--- src/rtl/tt_mux_pkg.sv ---
// Shared constants for the tile-mux project-select sequencer.
// Optional feature macro used by this slice: TT_MUX_ALL_OFF_EN.
package tt_mux_pkg;

  // Controller states. These are plain constants rather than an enum so that
  // netlists and older tools see them as 2-bit values.
  localparam logic [1:0] ST_IDLE = 2'd0;  // no slot selected
  localparam logic [1:0] ST_DIS  = 2'd1;  // all enables low, switching gap
  localparam logic [1:0] ST_RST  = 2'd2;  // new slot enabled, held in reset
  localparam logic [1:0] ST_RUN  = 2'd3;  // new slot enabled and released

  // Default per-slot output word width: {uio_oe, uio_out, uo_out}.
  localparam int OW_W_DEF = 24;

  // Default select width, and the "all off" command at that width.
  localparam int SEL_W_DEF = 5;
  localparam logic [SEL_W_DEF-1:0] ALL_OFF_ADDR = '1;

  // Width of the shared DIS/RST down-counter: it must hold max(gap, hold).
  function automatic int cnt_width(input int gap, input int hold);
    int m;
    m = (gap > hold) ? gap : hold;
    return $clog2(m + 1);
  endfunction

endpackage

--- src/rtl/tt_mux_if.sv ---
// Select-request bus between a requester and the tile-mux controller.
// Handshake: a request transfers on a rising clk edge where sel_valid and
// sel_ready are both high. The requester holds sel_valid and sel_addr stable
// until that edge. sel_err is a one-cycle response pulse, high in the cycle
// after an accepted request whose address was out of range.
interface tt_mux_if #(
  parameter int SEL_W = 5
);
  logic             sel_valid;
  logic             sel_ready;
  logic [SEL_W-1:0] sel_addr;
  logic             sel_err;

  modport master (output sel_valid, output sel_addr, input sel_ready, input sel_err);
  modport slave  (input sel_valid, input sel_addr, output sel_ready, output sel_err);
endinterface

--- src/rtl/tt_mux_ow_select.sv ---
// N_PROJ:1 word multiplexer with a zero gate. Returns slot sel's word when en
// is high, otherwise zero. Indices at or above N_PROJ return zero.
module tt_mux_ow_select #(
  parameter int N_PROJ = 32,
  parameter int SEL_W  = 5,
  parameter int OW_W   = 24
) (
  input  logic [N_PROJ*OW_W-1:0] bus,
  input  logic [SEL_W-1:0]       sel,
  input  logic                   en,
  output logic [OW_W-1:0]        word
);

  // OR of all slices, each gated by its own address match.
  always_comb begin
    word = '0;
    for (int i = 0; i < N_PROJ; i++) begin
      if (en && (sel == SEL_W'(i))) begin
        word = word | bus[i*OW_W +: OW_W];
      end
    end
  end

endmodule

--- src/rtl/tt_mux_ctrl.sv ---
// Project-select sequencer for the tile mux. Switches between user-project
// slots with a safe sequence: all enables low for GAP cycles, then the new
// slot enabled with its reset held for RST_HOLD cycles, then released.
// Optional feature macro: TT_MUX_ALL_OFF_EN (all-ones address = "all off").
module tt_mux_ctrl
  import tt_mux_pkg::*;
#(
  parameter int N_PROJ   = 32,
  parameter int SEL_W    = 5,
  parameter int OW_W     = OW_W_DEF,
  parameter int GAP      = 2,
  parameter int RST_HOLD = 4
) (
  input  logic                   clk,
  input  logic                   rst,
  tt_mux_if.slave                sel,
  output logic [N_PROJ-1:0]      ena_o,
  output logic                   proj_rst_n,
  output logic [SEL_W-1:0]       cur_addr,
  output logic                   active,
  input  logic [N_PROJ*OW_W-1:0] ow_bus,
  output logic [OW_W-1:0]        ow_out,
  output logic [1:0]             dbg_state
);

  localparam int CNT_W = cnt_width(GAP, RST_HOLD);
  localparam logic [CNT_W-1:0] GAP_LOAD  = CNT_W'(GAP - 1);
  localparam logic [CNT_W-1:0] HOLD_LOAD = CNT_W'(RST_HOLD - 1);

  logic [1:0]       state;
  logic [CNT_W-1:0] cnt;
  logic             sel_err_q;
  logic             accept;
  logic             addr_bad;
  logic             slot_on;

`ifdef TT_MUX_ALL_OFF_EN
  localparam logic [SEL_W-1:0] ALL_OFF = '1;
  logic off_pending;  // current DIS phase ends in IDLE instead of RST
  logic is_all_off;
  assign is_all_off = (sel.sel_addr == ALL_OFF);
`endif

  // Requests are only taken while no switch sequence is in flight.
  assign sel.sel_ready = (state == ST_IDLE) || (state == ST_RUN);
  assign accept        = sel.sel_valid && sel.sel_ready;
  assign addr_bad      = (32'(sel.sel_addr) >= 32'(N_PROJ));
  assign sel.sel_err   = sel_err_q;

  assign slot_on    = (state == ST_RST) || (state == ST_RUN);
  assign proj_rst_n = (state == ST_RUN);
  assign active     = (state == ST_RUN);
  assign dbg_state  = state;

  // Sequencer: accept requests, walk DIS -> RST -> RUN with the shared counter.
  always_ff @(posedge clk) begin
    if (rst) begin
      state     <= ST_IDLE;
      cnt       <= '0;
      cur_addr  <= '0;
      sel_err_q <= 1'b0;
`ifdef TT_MUX_ALL_OFF_EN
      off_pending <= 1'b0;
`endif
    end else begin
      sel_err_q <= 1'b0;
      case (state)
        ST_IDLE, ST_RUN: begin
          if (accept) begin
`ifdef TT_MUX_ALL_OFF_EN
            if (is_all_off) begin
              state       <= ST_DIS;
              cnt         <= GAP_LOAD;
              cur_addr    <= '0;
              off_pending <= 1'b1;
            end else
`endif
            if (addr_bad) begin
              sel_err_q <= 1'b1;
            end else begin
              state    <= ST_DIS;
              cnt      <= GAP_LOAD;
              cur_addr <= sel.sel_addr;
`ifdef TT_MUX_ALL_OFF_EN
              off_pending <= 1'b0;
`endif
            end
          end
        end
        ST_DIS: begin
          if (cnt == '0) begin
`ifdef TT_MUX_ALL_OFF_EN
            if (off_pending) begin
              state       <= ST_IDLE;
              off_pending <= 1'b0;
            end else begin
              state <= ST_RST;
              cnt   <= HOLD_LOAD;
            end
`else
            state <= ST_RST;
            cnt   <= HOLD_LOAD;
`endif
          end else begin
            cnt <= cnt - 1'b1;
          end
        end
        ST_RST: begin
          if (cnt == '0) begin
            state <= ST_RUN;
          end else begin
            cnt <= cnt - 1'b1;
          end
        end
        default: begin
          state <= ST_IDLE;
        end
      endcase
    end
  end

  // One-hot enable decode; all zero outside RST/RUN, so never multi-hot.
  always_comb begin
    ena_o = '0;
    for (int i = 0; i < N_PROJ; i++) begin
      ena_o[i] = slot_on && (cur_addr == SEL_W'(i));
    end
  end

  tt_mux_ow_select #(
    .N_PROJ (N_PROJ),
    .SEL_W  (SEL_W),
    .OW_W   (OW_W)
  ) u_ow_select (
    .bus  (ow_bus),
    .sel  (cur_addr),
    .en   (slot_on),
    .word (ow_out)
  );

endmodule

--- src/flat_wrapper.sv ---
// flat-port wrapper written by rule: the top's interface ports become plain ports
module tt_mux_ctrl_flat import tt_mux_pkg::*;
#(
  parameter int N_PROJ   = 32,
  parameter int SEL_W    = 5,
  parameter int OW_W     = OW_W_DEF,
  parameter int GAP      = 2,
  parameter int RST_HOLD = 4
)
  (clk, rst, ena_o, proj_rst_n, cur_addr, active, ow_bus, ow_out, dbg_state, sel_sel_valid, sel_sel_addr, sel_sel_ready, sel_sel_err);
  tt_mux_if #(.SEL_W(SEL_W)) sel_i ();
  input  logic clk;
  input  logic rst;
  output logic [N_PROJ-1:0] ena_o;
  output logic proj_rst_n;
  output logic [SEL_W-1:0] cur_addr;
  output logic active;
  input  logic [N_PROJ*OW_W-1:0] ow_bus;
  output logic [OW_W-1:0] ow_out;
  output logic [1:0] dbg_state;
  input wire logic [$bits(sel_i.sel_valid)-1:0] sel_sel_valid;
  input wire logic [$bits(sel_i.sel_addr)-1:0] sel_sel_addr;
  output wire logic [$bits(sel_i.sel_ready)-1:0] sel_sel_ready;
  output wire logic [$bits(sel_i.sel_err)-1:0] sel_sel_err;
  assign sel_i.sel_valid = sel_sel_valid;
  assign sel_i.sel_addr = sel_sel_addr;
  assign sel_sel_ready = sel_i.sel_ready;
  assign sel_sel_err = sel_i.sel_err;
  tt_mux_ctrl #(.N_PROJ(N_PROJ), .SEL_W(SEL_W), .OW_W(OW_W), .GAP(GAP), .RST_HOLD(RST_HOLD)) u_core (.clk(clk), .rst(rst), .sel(sel_i), .ena_o(ena_o), .proj_rst_n(proj_rst_n), .cur_addr(cur_addr), .active(active), .ow_bus(ow_bus), .ow_out(ow_out), .dbg_state(dbg_state));
endmodule
--- config.mk ---
export PLATFORM = asap7
export DESIGN_NAME = tt_mux_ctrl_flat
export DESIGN_NICKNAME = d
export VERILOG_FILES = /design/src/rtl/tt_mux_pkg.sv /design/src/rtl/tt_mux_if.sv /design/src/rtl/tt_mux_ow_select.sv /design/src/rtl/tt_mux_ctrl.sv /design/src/flat_wrapper.sv
export SDC_FILE = /design/constraint.sdc
export NUM_CORES = 1
export LEC_CHECK = 0
export CORE_AREA = 1.2 1.2 28 28.2
export CORNER = TC
export CTS_CLUSTER_SIZE = 24
export DETAILED_ROUTE_END_ITERATION = 12
export DIE_AREA = 0 0 29.2 29.4
export DONT_BUFFER_PORTS = 1
export PLACE_DENSITY = 0.35
export SYNTH_ARGS = -nofsm -noshare
export SYNTH_HDL_FRONTEND = slang
export SYNTH_SLANG_ARGS = --single-unit
export TNS_END_PERCENT = 30
--- constraint.sdc ---
# times in ps, capacitances in fF
create_clock -name clk -period 510 [get_ports clk]
set_input_delay 76.5 -clock clk [delete_from_list [all_inputs] [get_ports clk]]
set_output_delay 76.5 -clock clk [all_outputs]
set_load 1 [all_outputs]
; ---- After elaboration in Yosys (flattened, before gate mapping)
; Cells that the tools add are included.
; Widths: inputs -> output; s select.
[word_totals]
register_bits = 10
out_inout_bits = 67
word_cells = 155
[classes]
add_sub_neg = 1
n_eq_ne = 38
mux = 40
bitwise = 31
n_reduce_logical = 42
[ops]
columns = cell, count
row1 = $mux 24, 32
row2 = $or 24x24->24, 31
row3 = $eq 5x5->1 const B, 16
row4 = $eq 5x4->1 const B, 8
row5 = $logic_and 1x1->1, 33
row6 = $eq 5x3->1 const B, 4
row7 = $eq 5x2->1 const B, 2
row8 = $mux 3, 3
row9 = $pmux 3 s3, 1
row10 = $mux 2, 3
row11 = $pmux 2 s3, 1
row12 = $eq 5x1->1 const B, 1
row13 = $logic_not 5->1, 1
row14 = $eq 2x2->1 const B, 2
row15 = $ne 2x1->1 const B, 2
row16 = $ne 2x2->1 const B, 2
row17 = $reduce_and 2->1, 2
row18 = $logic_not 3->1, 1
row19 = $reduce_and 3->1, 1
row20 = $sub 3x1->3 const B, 1
row21 = $eq 2x1->1 const B, 1
row22 = $logic_not 2->1, 1
row23 = $logic_or 1x1->1, 2
row24 = $reduce_or 2->1, 1

; ---- Depth between registers and ports, before layout
; Gate-level depths: netlist of the first run.
[logic_depth]
word_depth = 66
mapped_depth = 10

; ---- By module
; A second synthesis of the first run with hierarchy kept.
[hier_totals]
hier_cells = 738
hier_area_um2 = 80.642
[by_module_without_submodules]
columns = module, n_inst, cells_per_inst, area_per_inst_um2, seq_area_each_um2
row1 = tt_mux_ow_select, 1, 626, 68.890, 0.000
row2 = tt_mux_ctrl, 1, 112, 11.751, 2.916

; ---- Worst setup path after synthesis of the first run
; Ideal clock, no wire load.
[synth_path]
path_type = register to output
start = reg u_core.cur_addr[1]
end = out ow_out[10]
arrival_ps = 301.4
required_time_ps = 433.5
slack_ps = 132.1
stages_incl_launch_ff = 9
path_buffers = 2
cell_sequence = DFFHQNx1 INVx3 AND2x2 BUFx3 BUFx2 AO32x1 AO221x1 OR4x1 OR4x1
[synth_between]
elab_chain_len = 65
word_cells_on_any_way = 127
cone_classes = eq/ne (31) / mux (32) / bitwise (31) / reduce/logical (33)
[synth_rtl]
columns = element, line_no
row1 = "start, declared", tt_mux_ctrl.sv:19  ; output logic [SEL_W-1:0] cur_addr,
row2 = "start signal, assigned", tt_mux_ctrl.sv:83  ; cur_addr <= sel.sel_addr;
row3 = $logic_not 5->1, tt_mux_ow_select.sv:18  ; if (en && (sel == SEL_W'(i))) begin
row4 = $logic_and 1x1->1, tt_mux_ow_select.sv:18
row5 = $mux 24, tt_mux_ow_select.sv:18
row6 = $or 24x24->24, tt_mux_ow_select.sv:19  ; word = word | bus[i*OW_W +: OW_W];
row7 = $mux 24, tt_mux_ow_select.sv:18
row8 = $or 24x24->24, tt_mux_ow_select.sv:19
row9 = $mux 24, tt_mux_ow_select.sv:18
row10 = $or 24x24->24, tt_mux_ow_select.sv:19
row11 = (+49 left out), n/a
row12 = $or 24x24->24, tt_mux_ow_select.sv:19
row13 = $mux 24, tt_mux_ow_select.sv:18
row14 = $or 24x24->24, tt_mux_ow_select.sv:19
row15 = $mux 24, tt_mux_ow_select.sv:18
row16 = $or 24x24->24, tt_mux_ow_select.sv:19
row17 = $mux 24, tt_mux_ow_select.sv:18
row18 = $or 24x24->24, tt_mux_ow_select.sv:19
row19 = $mux 24 (*), tt_mux_ow_select.sv:18
row20 = "end, declared", flat_wrapper.sv:19  ; output logic [OW_W-1:0] ow_out;
; Mark *: on every way between the ends. The rest lies on a longest branch, timed or not.

; ---- Worst setup path after layout of the first run
[layout_path]
start = reg u_core.cur_addr[0]
end = out ow_out[6]
[layout_between]
word_cells_on_any_way = 127
cone_classes = eq/ne (31) / mux (32) / bitwise (31) / reduce/logical (33)
[layout_lines]
columns = element, line_no
row1 = $eq 5x5->1 (*), n/a
row2 = $logic_and 1x1->1 (*), n/a
row3 = net ena_o[19], flat_wrapper.sv:14  ; output logic [N_PROJ-1:0] ena_o;
row4 = $mux 24 (*), tt_mux_ow_select.sv:18
row5 = $or 24x24->24, tt_mux_ow_select.sv:19
row6 = $mux 24 (*), tt_mux_ow_select.sv:18
row7 = $or 24x24->24, tt_mux_ow_select.sv:19
row8 = $mux 24 (*), tt_mux_ow_select.sv:18
row9 = (+12 left out), n/a
row10 = $or 24x24->24, tt_mux_ow_select.sv:19
row11 = $mux 24 (*), tt_mux_ow_select.sv:18
row12 = $or 24x24->24, tt_mux_ow_select.sv:19
row13 = $mux 24 (*), tt_mux_ow_select.sv:18
row14 = $or 24x24->24, tt_mux_ow_select.sv:19
row15 = $mux 24 (*), tt_mux_ow_select.sv:18
row16 = $or 24x24->24, tt_mux_ow_select.sv:19
row17 = $mux 24 (*), tt_mux_ow_select.sv:18
; Mark *: on every way through the listed nets, which the timed path passes. The rest lies on a longest branch.

==> flow_summary.toml, run 1 <==
[status]
status = "completed"

[die]
dieHeight_microns = 29.4
core_area_sq_um = 714
num_rows = 99
ios = 843
die-area_sq_um = 858
start_util_pct = 10.8
dieWidth_microns = 29.2

[global_routing]
grt_overflow = 0
grt_pass1_wl_microns = 9710
grt_max_degree = 58
grt_usage_pct = 10.2
grt_pass1_vias = 9515

[setup_path]
critPathMaxFanout = 24
worstPathArrival_ps = 423
slowest_delay_ps = 82
crit_buf_inv = 0
cp_cell_sequence = "NOR2x1, AND3x4, AO32x1, AO221x1, OR4x1, OR4x1"
critPathTopFamily = "simple AND/OR/NAND/NOR gates"
worstRegToRegCells = 6
end_kind = "output pin"
crit_type = "flop to output pin"
startpoint_type = "flop"
path_common_cell = "OR4x1"
worstPathRequired_ps = 434
worst_path_max_delay_cell = "DFFHQNx2"
critical_path_depth = 6

[sta]
clock.fmax_mhz = 2000
min_period_ps = 500
slew_violations = 0
whs_ps = 29.0
worst_pin_slew_ps = 147
tns_ps = 0
rsz0062_at_grt = "true"
setup_slack_ps = 10.5
setup_violations = 0
finalClockSkew_ps = 0.799
finalCritPeriodShare_pct = 98.0
hold_viol = 0
slew_headroom_pct = 54.0

[pwr]
p_leak_nw = 85.1
p_per_area_nw_per_um2 = 4880
total_power_uw = 397
ir_drop_uv = 1550

[cells_and_area]
final_layout_size_suffix_gt1_share_pct = 18.0
fillCellCount = 2784
layout_commonest_cell = "AO32x1"
diodes = 0
multi_input_area_sq_um = 65.4
nets = 1395
seq_area_sq_um = 3.00
final_cell_mix = "AO32x1, AO221x1, OR4x1"
post-route-util_pct = 11.4
area_delta_synth_final_pct = 5.30

[clock_network]
root_buffer = "BUFx8"
clk-insertion-delay-late_ps = 42
cts_buffers = 3
cts.clk_slew.worst_paths_ps = 12
clockBufferDepth = 2
h-tree-depth = 1
cts_tree = "built"
clkSinkCount = 10

[placed_design]
pre_cts_slack_ps = 31.6
portBuffers = 0
dp_hpwl_microns = 6930
place_congestion = 0.664

[logic_synthesis]
avgSynthCellArea_sq_um = 0.115
yosysSeqAreaShare_pct = 3.77
synth_cells = 673
yosysUniqueCellTypes = 31
netlist_area_sq_um = 77.3
yosys_register_bits = 10
yosys_warnings = 1
synth_nets = 1449

[min_path]
hold_class = "primary input to flop"
hold_depth = 1

[route]
drc_errors = 0
dr.pass1.iters = 4
wl_per_cell_microns = 9.26
viasPerCell = 12.8
num_vias = 11100
drt.antenna.violating_nets = 0
dr.first_iter.drc_count = 747
wl_microns = 8020

[run]
cap_viol_max_count = 0
-- registers in the layout, summed over array words and instances, names as in the netlist --
name and count:
u_core.cnt 3, u_core.dbg_state 2, u_core.cur_addr 5
-- logic make-up after synthesis --
kind of cell | after synthesis | synth area share (%)
compound gates | 400 | 65.4
xor+xnor | 1 | 0.207
buf+inv | 120 | 12.3
flops | 10 | 3.77
other cells | 1 | 0.0566
simple gates | 141 | 18.2
-- worst paths after layout --
kind	slack, ps	endpoint	from
setup / recovery	10	ow_out[6]	u_core.cur_addr[0]
hold reg to reg	70	u_core.cnt[2]	u_core.cnt[2]
hold / removal	29	u_core.cnt[1]	rst
setup reg to reg	243	u_core.cnt[2]	u_core.dbg_state[1]
-- cells in the mapped netlist --
library cell / count / share of area (%)
AND2x2: 24 / 2.7
AND2x4: 4 / 0.75
AND3x1: 14 / 1.6
AND3x2: 1 / 0.13
AND4x1: 4 / 0.53
AND4x2: 4 / 0.60
AND5x1: 3 / 0.45
AO21x1: 6 / 0.68
AO221x1: 138 / 26
AO22x1: 5 / 0.85
AO32x1: 241 / 36
AOI21x1: 1 / 0.15
BUFx2: 78 / 7.4
BUFx3: 19 / 2.1
BUFx4f: 2 / 0.30
BUFx6f: 9 / 1.7
DFFHQNx1: 10 / 3.8
INVx1: 7 / 0.40
INVx2: 1 / 0.075
INVx3: 4 / 0.38
NAND2x1: 3 / 0.34
NOR2x1: 5 / 0.57
NOR2x2: 2 / 0.38
OA211x2: 6 / 0.90
OA21x2: 2 / 0.26
OA22x2: 1 / 0.19
OR3x1: 1 / 0.11
OR4x1: 75 / 9.9
OR5x1: 1 / 0.15
TIELOx1: 1 / 0.057
XNOR2x2: 1 / 0.21
-- where the power goes --
| part | switching [mW] | internal, mW |
|---|---|---|
| Combinational | 0.199 | 0.111 |
| Clock | 0.00934 | 0.0235 |
| Sequential | 0.0146 | 0.0393 |
| Total | 0.223 | 0.174 |
-- timing repair --
action	CTS	global route
hold buffers	0	0
setup buffers	0	8
pin swaps	0	3
endpoints found under the setup margin	19	19
resized for setup	8	8
cloned	0	2
-- stage by stage --
stage / cells / area (sq um)
2_1_floorplan: 673 / 77.3
3_3_place_gp: 852 / 79.4
3_5_place_dp: 852 / 79.4
4_1_cts: 856 / 80.2
5_1_grt: 866 / 81.4
6_report: 866 / 81.4
-- routing by layer --
metal	wire (microns)	vias to the layer above	share of wire, %	global-route usage [%]
M6	36	8	0.45	0.206
M5	874	34	11	5.73
M4	1680	603	21	9.74
M2	2260	5447	28	17.6
M7	22	-	0.27	0.267
M1	-	3154	-	-
M3	3140	1842	39	17.7
-- worst reg2reg max path, stage delays in order (launching register included) --
cell and delay [ps]:
DFFHQNx2 71, BUFx3 31, XNOR2x2 55, NAND2x1 39, INVx1 14, OR4x1 38, INVx1 9
-- layout make-up --
type	count	area share (%)
clock buffer	4	0.788
inverter	12	0.806
multi-input combinational	544	80.3
sequential	10	3.69
tap	248	8.88
tie	1	0.0537
timing repair buffer	47	5.48
(Power assumes the default switching activity.)
==> inputs of run 2 (changes only) <==
--- a/config.mk
+++ b/config.mk
@@ -5,13 +5,15 @@
 export SDC_FILE = /design/constraint.sdc
 export NUM_CORES = 1
 export LEC_CHECK = 0
-export CORE_AREA = 1.2 1.2 28 28.2
+export CELL_PAD_IN_SITES_DETAIL_PLACEMENT = 1
+export CELL_PAD_IN_SITES_GLOBAL_PLACEMENT = 1
+export CORE_AREA = 1.2 1.2 27.5 27.7
 export CORNER = TC
 export CTS_CLUSTER_SIZE = 24
 export DETAILED_ROUTE_END_ITERATION = 12
-export DIE_AREA = 0 0 29.2 29.4
+export DIE_AREA = 0 0 28.7 28.9
 export DONT_BUFFER_PORTS = 1
-export PLACE_DENSITY = 0.35
+export PLACE_DENSITY = 0.42
 export SYNTH_ARGS = -nofsm -noshare
 export SYNTH_HDL_FRONTEND = slang
 export SYNTH_SLANG_ARGS = --single-unit
==> run 2 against run 1 <==
Against the previous run: maximum frequency decreased by 1.1%; count of clock-buffer cells in the layout is the same; non-clock buffer count grew 4; combinational power hardly changed; sequential cell count stayed put; global-route usage grew 0.050 points; first-iteration DRC count is 24% lower; total power grew 0.53%; cell count fell by 0.12%; register-to-register slack got worse by 6 ps; die area fell by 3.4%; wire length down 1.5%; critical path type unchanged; critical endpoint is now ow_out[20].
==> flow_summary.toml, run 2 (same netlist as run 1, synthesis figures left out) <==
[status]
status = "completed"

[route]
wl_m3_microns = 2990
wl_m2_microns = 2330
drc_errors = 0
num_vias = 11100
wl_m4_microns = 1560
viasPerCell = 12.8
drt.antenna.violating_nets = 0
wl_per_cell_microns = 9.13
dr.pass1.iters = 6
dr.first_iter.drc_count = 565
wl_microns = 7900

[min_path]
holdCritStartpoint = "rst"
hold_depth = 1
hold_class = "primary input to flop"
holdPathEnd = "u_core.cnt[1]"

[global_routing]
grt_pass1_wl_microns = 9490
grt_usage_pct = 10.3
grt_overflow = 0
grt_max_degree = 49
grt_pass1_vias = 9725

[sta]
rsz0062_at_grt = "true"
min_period_ps = 505
slew_violations = 0
worst_pin_slew_ps = 136
clock.fmax_mhz = 1980
tns_ps = 0
setup_violations = 0
finalCritPeriodShare_pct = 99.1
finalClockSkew_ps = 1.26
slew_headroom_pct = 57.4
hold_viol = 0

[cells_and_area]
largest_reg_flops = 5
final_layout_size_suffix_gt1_share_pct = 18.0
final_cell_mix = "AO32x1, AO221x1, OR4x1"
nets = 1399
layout_commonest_cell = "AO32x1"
fillCellCount = 2863
top_register = "u_core.cur_addr"
area_delta_synth_final_pct = 5.98
diodes = 0

[pwr]
clkPwrFrac_pct = 8.2
power_switching_uw = 222
p_leak_nw = 86.4
seqPwrFrac_pct = 13.5
ir_drop_uv = 2000
power_frac_comb_pct = 78.3
p_per_area_nw_per_um2 = 4870
total_power_uw = 399
p_int_uw = 177
p_sw_share_pct = 55.6

[die]
ios = 843
core_area_sq_um = 687
start_util_pct = 11.3
die-area_sq_um = 829
dieWidth_microns = 28.7
num_rows = 97
dieHeight_microns = 28.9

[clock_network]
cts_buffers = 3
cts.clk_slew.worst_paths_ps = 12
clockBufferDepth = 2
h-tree-depth = 1
hold_buffers = 0
clk-insertion-delay-late_ps = 43
root_buffer = "BUFx8"
cts_tree = "built"
clkSinkCount = 10

[setup_path]
path_common_cell = "OR4x1"
cp_cell_sequence = "INVx4, AND4x2, BUFx6f, AO32x1, AO221x1, OR4x1, OR4x1"
worstRegToRegCells = 6
worstPathRequired_ps = 434
end_kind = "output pin"
worst_path_max_delay_cell = "DFFHQNx2"
reg2reg_slack_ps = 237
critPathMaxFanout = 43
reg2reg_from = "u_core.dbg_state[1]"
crit_type = "flop to output pin"
slowest_delay_ps = 78
worstPathArrival_ps = 429
startpoint_type = "flop"
r2r-end = "u_core.cnt[2]"

[placed_design]
portBuffers = 0
dp_hpwl_microns = 6740
place_congestion = 0.645

[run]
cap_viol_max_count = 0
-- run 2: layer usage --
layer,part of all wire (%),global-route usage (%),up-vias
M1,-,-,3162
M3,38,17.3,1855
M4,20,8.28,582
M7,0,0,-
M6,0.53,0.492,8
M5,12,6.41,20
M2,30,19.1,5450
-- run 2: worst max-delay path: cells and delay by family (launching register included) --
kind	cells	cell delay, ps
simple gates	3	132
flops	1	78
compound gates	2	85
buf+inv	2	53
-- run 2: repair_timing --
item                       CTS  global route
pin swaps                    0             7
resized for setup            2            12
gates cloned                 0             2
setup endpoints to repair   10             9
setup buffers                0             8
-- run 2: worst max-delay path by stage --
stage,startpoint,cells after the start,slack [ps],end
floorplan,u_core.cur_addr[1],8,132,ow_out[10]
global route,u_core.cur_addr[4],6,-4,ow_out[16]
CTS,u_core.cur_addr[2],7,0.5,ow_out[11]
global placement,u_core.cur_addr[4],6,43,ow_out[11]
detailed placement,u_core.dbg_state[1],6,37,ow_out[7]
finish,u_core.dbg_state[1],7,5,ow_out[20]
-- run 2: power groups by stage --
stage                     clock [mW]  combinational, mW  sequential, mW
after floorplan                    0              0.255          0.0453
after global placement             0              0.300          0.0547
after detailed placement           0              0.301          0.0550
after CTS                     0.0329              0.301          0.0549
after global routing          0.0339              0.332          0.0546
final                         0.0329              0.313          0.0538
-- run 2: area by class of cell --
cell class,count,area (sq um),area share (%)
tie,1,0.0437,0.0534
inverter,12,0.671,0.818
multi-input combinational,544,65.5,79.9
sequential,10,2.99,3.65
clock buffer,4,0.642,0.783
timing repair buffer,51,5.02,6.12
tap,243,7.09,8.65
-- run 2: metrics by stage --
step	util [%]	instances	instance area, sq um	hold slack, ps	setup WS [ps]
after CTS	11.7	855	80.4	29.1	0.483
after global placement	11.6	851	79.8	72.5	43.1
after detailed placement	11.6	851	79.8	70.4	37.5
after floorplan	-	673	77.3	66.2	132
final	11.9	865	82.0	29.0	4.78
after global routing	11.9	865	82.0	28.5	-3.56
==> inputs of run 3 (changes only) <==
--- a/config.mk
+++ b/config.mk
@@ -7,14 +7,16 @@
 export LEC_CHECK = 0
 export CELL_PAD_IN_SITES_DETAIL_PLACEMENT = 1
 export CELL_PAD_IN_SITES_GLOBAL_PLACEMENT = 1
-export CORE_AREA = 1.2 1.2 27.5 27.7
+export CORE_AREA = 1.2 1.2 27.3 27.5
 export CORNER = TC
 export CTS_CLUSTER_SIZE = 24
 export DETAILED_ROUTE_END_ITERATION = 12
-export DIE_AREA = 0 0 28.7 28.9
+export DIE_AREA = 0 0 28.5 28.7
 export DONT_BUFFER_PORTS = 1
-export PLACE_DENSITY = 0.42
+export PLACE_DENSITY = 0.43
 export SYNTH_ARGS = -nofsm -noshare
 export SYNTH_HDL_FRONTEND = slang
+export SYNTH_HIERARCHICAL = 1
+export SYNTH_MINIMUM_KEEP_SIZE = 0
 export SYNTH_SLANG_ARGS = --single-unit
 export TNS_END_PERCENT = 30
==> run 3 against run 2 <==
Against the previous run: sequential share of layout area fell by 0.36 points; register-to-register slack better by 50 ps; wire length is 8.1% higher; utilization increased by 1.2 points; first-iteration DRC count fell by 23%; synthesized cell count rose by 9.7%; global-route usage up 1.2 points; clock skew down 0.19 ps; count of clock-buffer cells in the layout did not move; total power is 47% lower; die area is 1.4% lower.
==> flow_summary.toml, run 3 <==
[die]
core_area_sq_um = 675
num_rows = 96
ios = 843
dieHeight_microns = 28.7
die-area_sq_um = 818
dieWidth_microns = 28.5
start_util_pct = 12.0

[logic_synthesis]
avgSynthCellArea_sq_um = 0.109
yosys.area_share.simple_pct = 23.8
ys_top_cells_by_count = "AO32x1, BUFx2, OR4x1"
post-synth-top-count-cell = "AO32x1"
synth_cells = 738
synth_nets = 1514
yosys_register_bits = 10
synth_compound_area_share_pct = 60.8
yosys_warnings = 34
yosysSeqAreaShare_pct = 3.62
synth_largest_area_cell = "AO32x1"
synth_comb_area_leader = "compound AO/OA/AOI/OAI gates"
yosysUniqueCellTypes = 32
synthTopCellsByArea = "AO32x1, AO221x1, OR4x1"
synth-main-ff-cell = "DFFHQNx1"
async_flop_share_pct = 0
netlist_area_sq_um = 80.6
synth_top_area_share_pct = 44.1
yosys.area_share.adder_pct = 0
synth-xor-area-share_pct = 0.199

[min_path]
holdCritStartpoint = "rst"
holdPathEnd = "u_core/cnt[1]"
hold_class = "primary input to flop"
hold_depth = 1

[route]
drc_errors = 0
viasPerCell = 12.9
num_vias = 12100
dr.first_iter.drc_count = 436
dr.pass1.iters = 4
wl_per_cell_microns = 9.04
wl_microns = 8540
drt.antenna.violating_nets = 0

[clock_network]
cts_tree = "built"
cts_buffers = 3
cts.clk_slew.worst_paths_ps = 12
clkSinkCount = 10
root_buffer = "BUFx8"
clockBufferDepth = 2
h-tree-depth = 1
clk-insertion-delay-late_ps = 42

[cells_and_area]
final_layout_size_suffix_gt1_share_pct = 21.1
nets = 1480
diodes = 0
layout_commonest_cell = "AO32x1"
area_delta_synth_final_pct = 10.0
top_register = "u_core/cur_addr"
fin_area_sq_um = 88.7
final_cell_mix = "AO32x1, OR4x1, AO221x1"
largest_reg_flops = 5

[pwr]
ir_drop_uv = 1120
p_per_area_nw_per_um2 = 2410
total_power_uw = 213
p_leak_nw = 97.9

[setup_path]
cp_cell_sequence = "INVx2, BUFx6f, INVx2, AND2x4, BUFx6f, BUFx12f, AO32x1, AO221x1, OR4x1, OR4x1"
slowest_delay_ps = 56
end_kind = "output pin"
critPathMaxFanout = 25
reg2reg_from = "u_core/dbg_state[1]"
worstPathRequired_ps = 434
startpoint_type = "flop"
reg2reg_slack_ps = 286
crit_type = "flop to output pin"
worst_path_max_delay_cell = "DFFHQNx1"
startpoint = "u_core/cur_addr[0]"
crit_buf_inv = 5
worstRegToRegCells = 4
r2r-end = "u_core/cur_addr[0]"
worstPathArrival_ps = 429
critPathTopFamily = "simple AND/OR/NAND/NOR gates"

[sta]
min_period_ps = 505
rsz0062_at_grt = "true"
slew_violations = 0
hold_viol = 0
slew_headroom_pct = 61.5
setup_violations = 0
finalCritPeriodShare_pct = 99.1
clock.fmax_mhz = 1980
whs_ps = 26.3
worst_pin_slew_ps = 123
finalClockSkew_ps = 1.07

[global_routing]
grt_pass1_vias = 10600
grt_max_degree = 47
grt_pass1_wl_microns = 10500
grt_usage_pct = 11.5
grt_overflow = 0

[run]
cap_viol_max_count = 0

[status]
status = "completed"

[placed_design]
dp_hpwl_microns = 7380
portBuffers = 0
placed_area_sq_um = 84.9
place_congestion = 0.656
==> run 3: cell count changes after synthesis, moves of 5 or more <==
cell and delta:
AO221x1 -73, BUFx6f -6, BUFx3 -8, AND4x1 +5, AO22x1 +7, OR5x1 +14
AO32x1 +64, AND3x1 +19, AO21x1 +5, BUFx2 +19
==> run 3: report_power, final <==
group	leakage [nW]	switching, mW	internal (mW)
Clock	0.853	0.00916	0.0235
Combinational	94.8	0.0978	0.0507
Sequential	2.25	0.00379	0.0285
Total	97.9	0.111	0.103
==> run 3: logic make-up (layout without fill, tap and decap cells) <==
family,Yosys count,after routing
compound gates,405,405
buf+inv,127,91
xor+xnor,1,1
other cells,1,1
simple gates,194,195
flops,10,10
==> run 3: stage by stage <==
step	utilization [%]	TNS (ps)	std cells	setup slack (ps)
floorplan	-	0	738	82.1
global placement	12.6	0	927	5.26
detailed placement	12.6	0	927	1.85
CTS	12.9	-54.8	938	-15.3
global route	13.1	-6.03	944	-2.52
finish	13.1	0	944	4.68
==> run 3: worst max-delay path by stage <==
stage,end,cells past startpoint
3_3_place_gp,ow_out[12],8
2_1_floorplan,ow_out[13],10
6_report,ow_out[9],10
3_5_place_dp,ow_out[12],8
5_1_grt,ow_out[12],9
4_1_cts,ow_out[12],8
==> run 3: area by class of cell <==
cell class	count	area, sq um
sequential	10	2.92
fill	2919	586
clock buffer	4	0.642
multi-input combinational	601	69.7
timing repair buffer	72	7.49
tap	241	7.03
tie	1	0.0437
inverter	15	0.846
==> run 3: timing repair <==
action | CTS | global route
hold buffers | 0 | 0
pin swaps | 7 | 9
setup buffers | 6 | 6
setup endpoints to repair | 24 | 22
resized for setup | 20 | 25
cloned | 1 | 0
==> run 3: routing by layer <==
layer,vias to the layer above,routed length (microns),global-route usage (%)
M1,3468,-,-
M6,2,12,0.119
M5,14,1060,7.90
M3,1921,3260,19.2
M4,592,1700,10.5
M2,6139,2510,20.1
M7,-,0,0
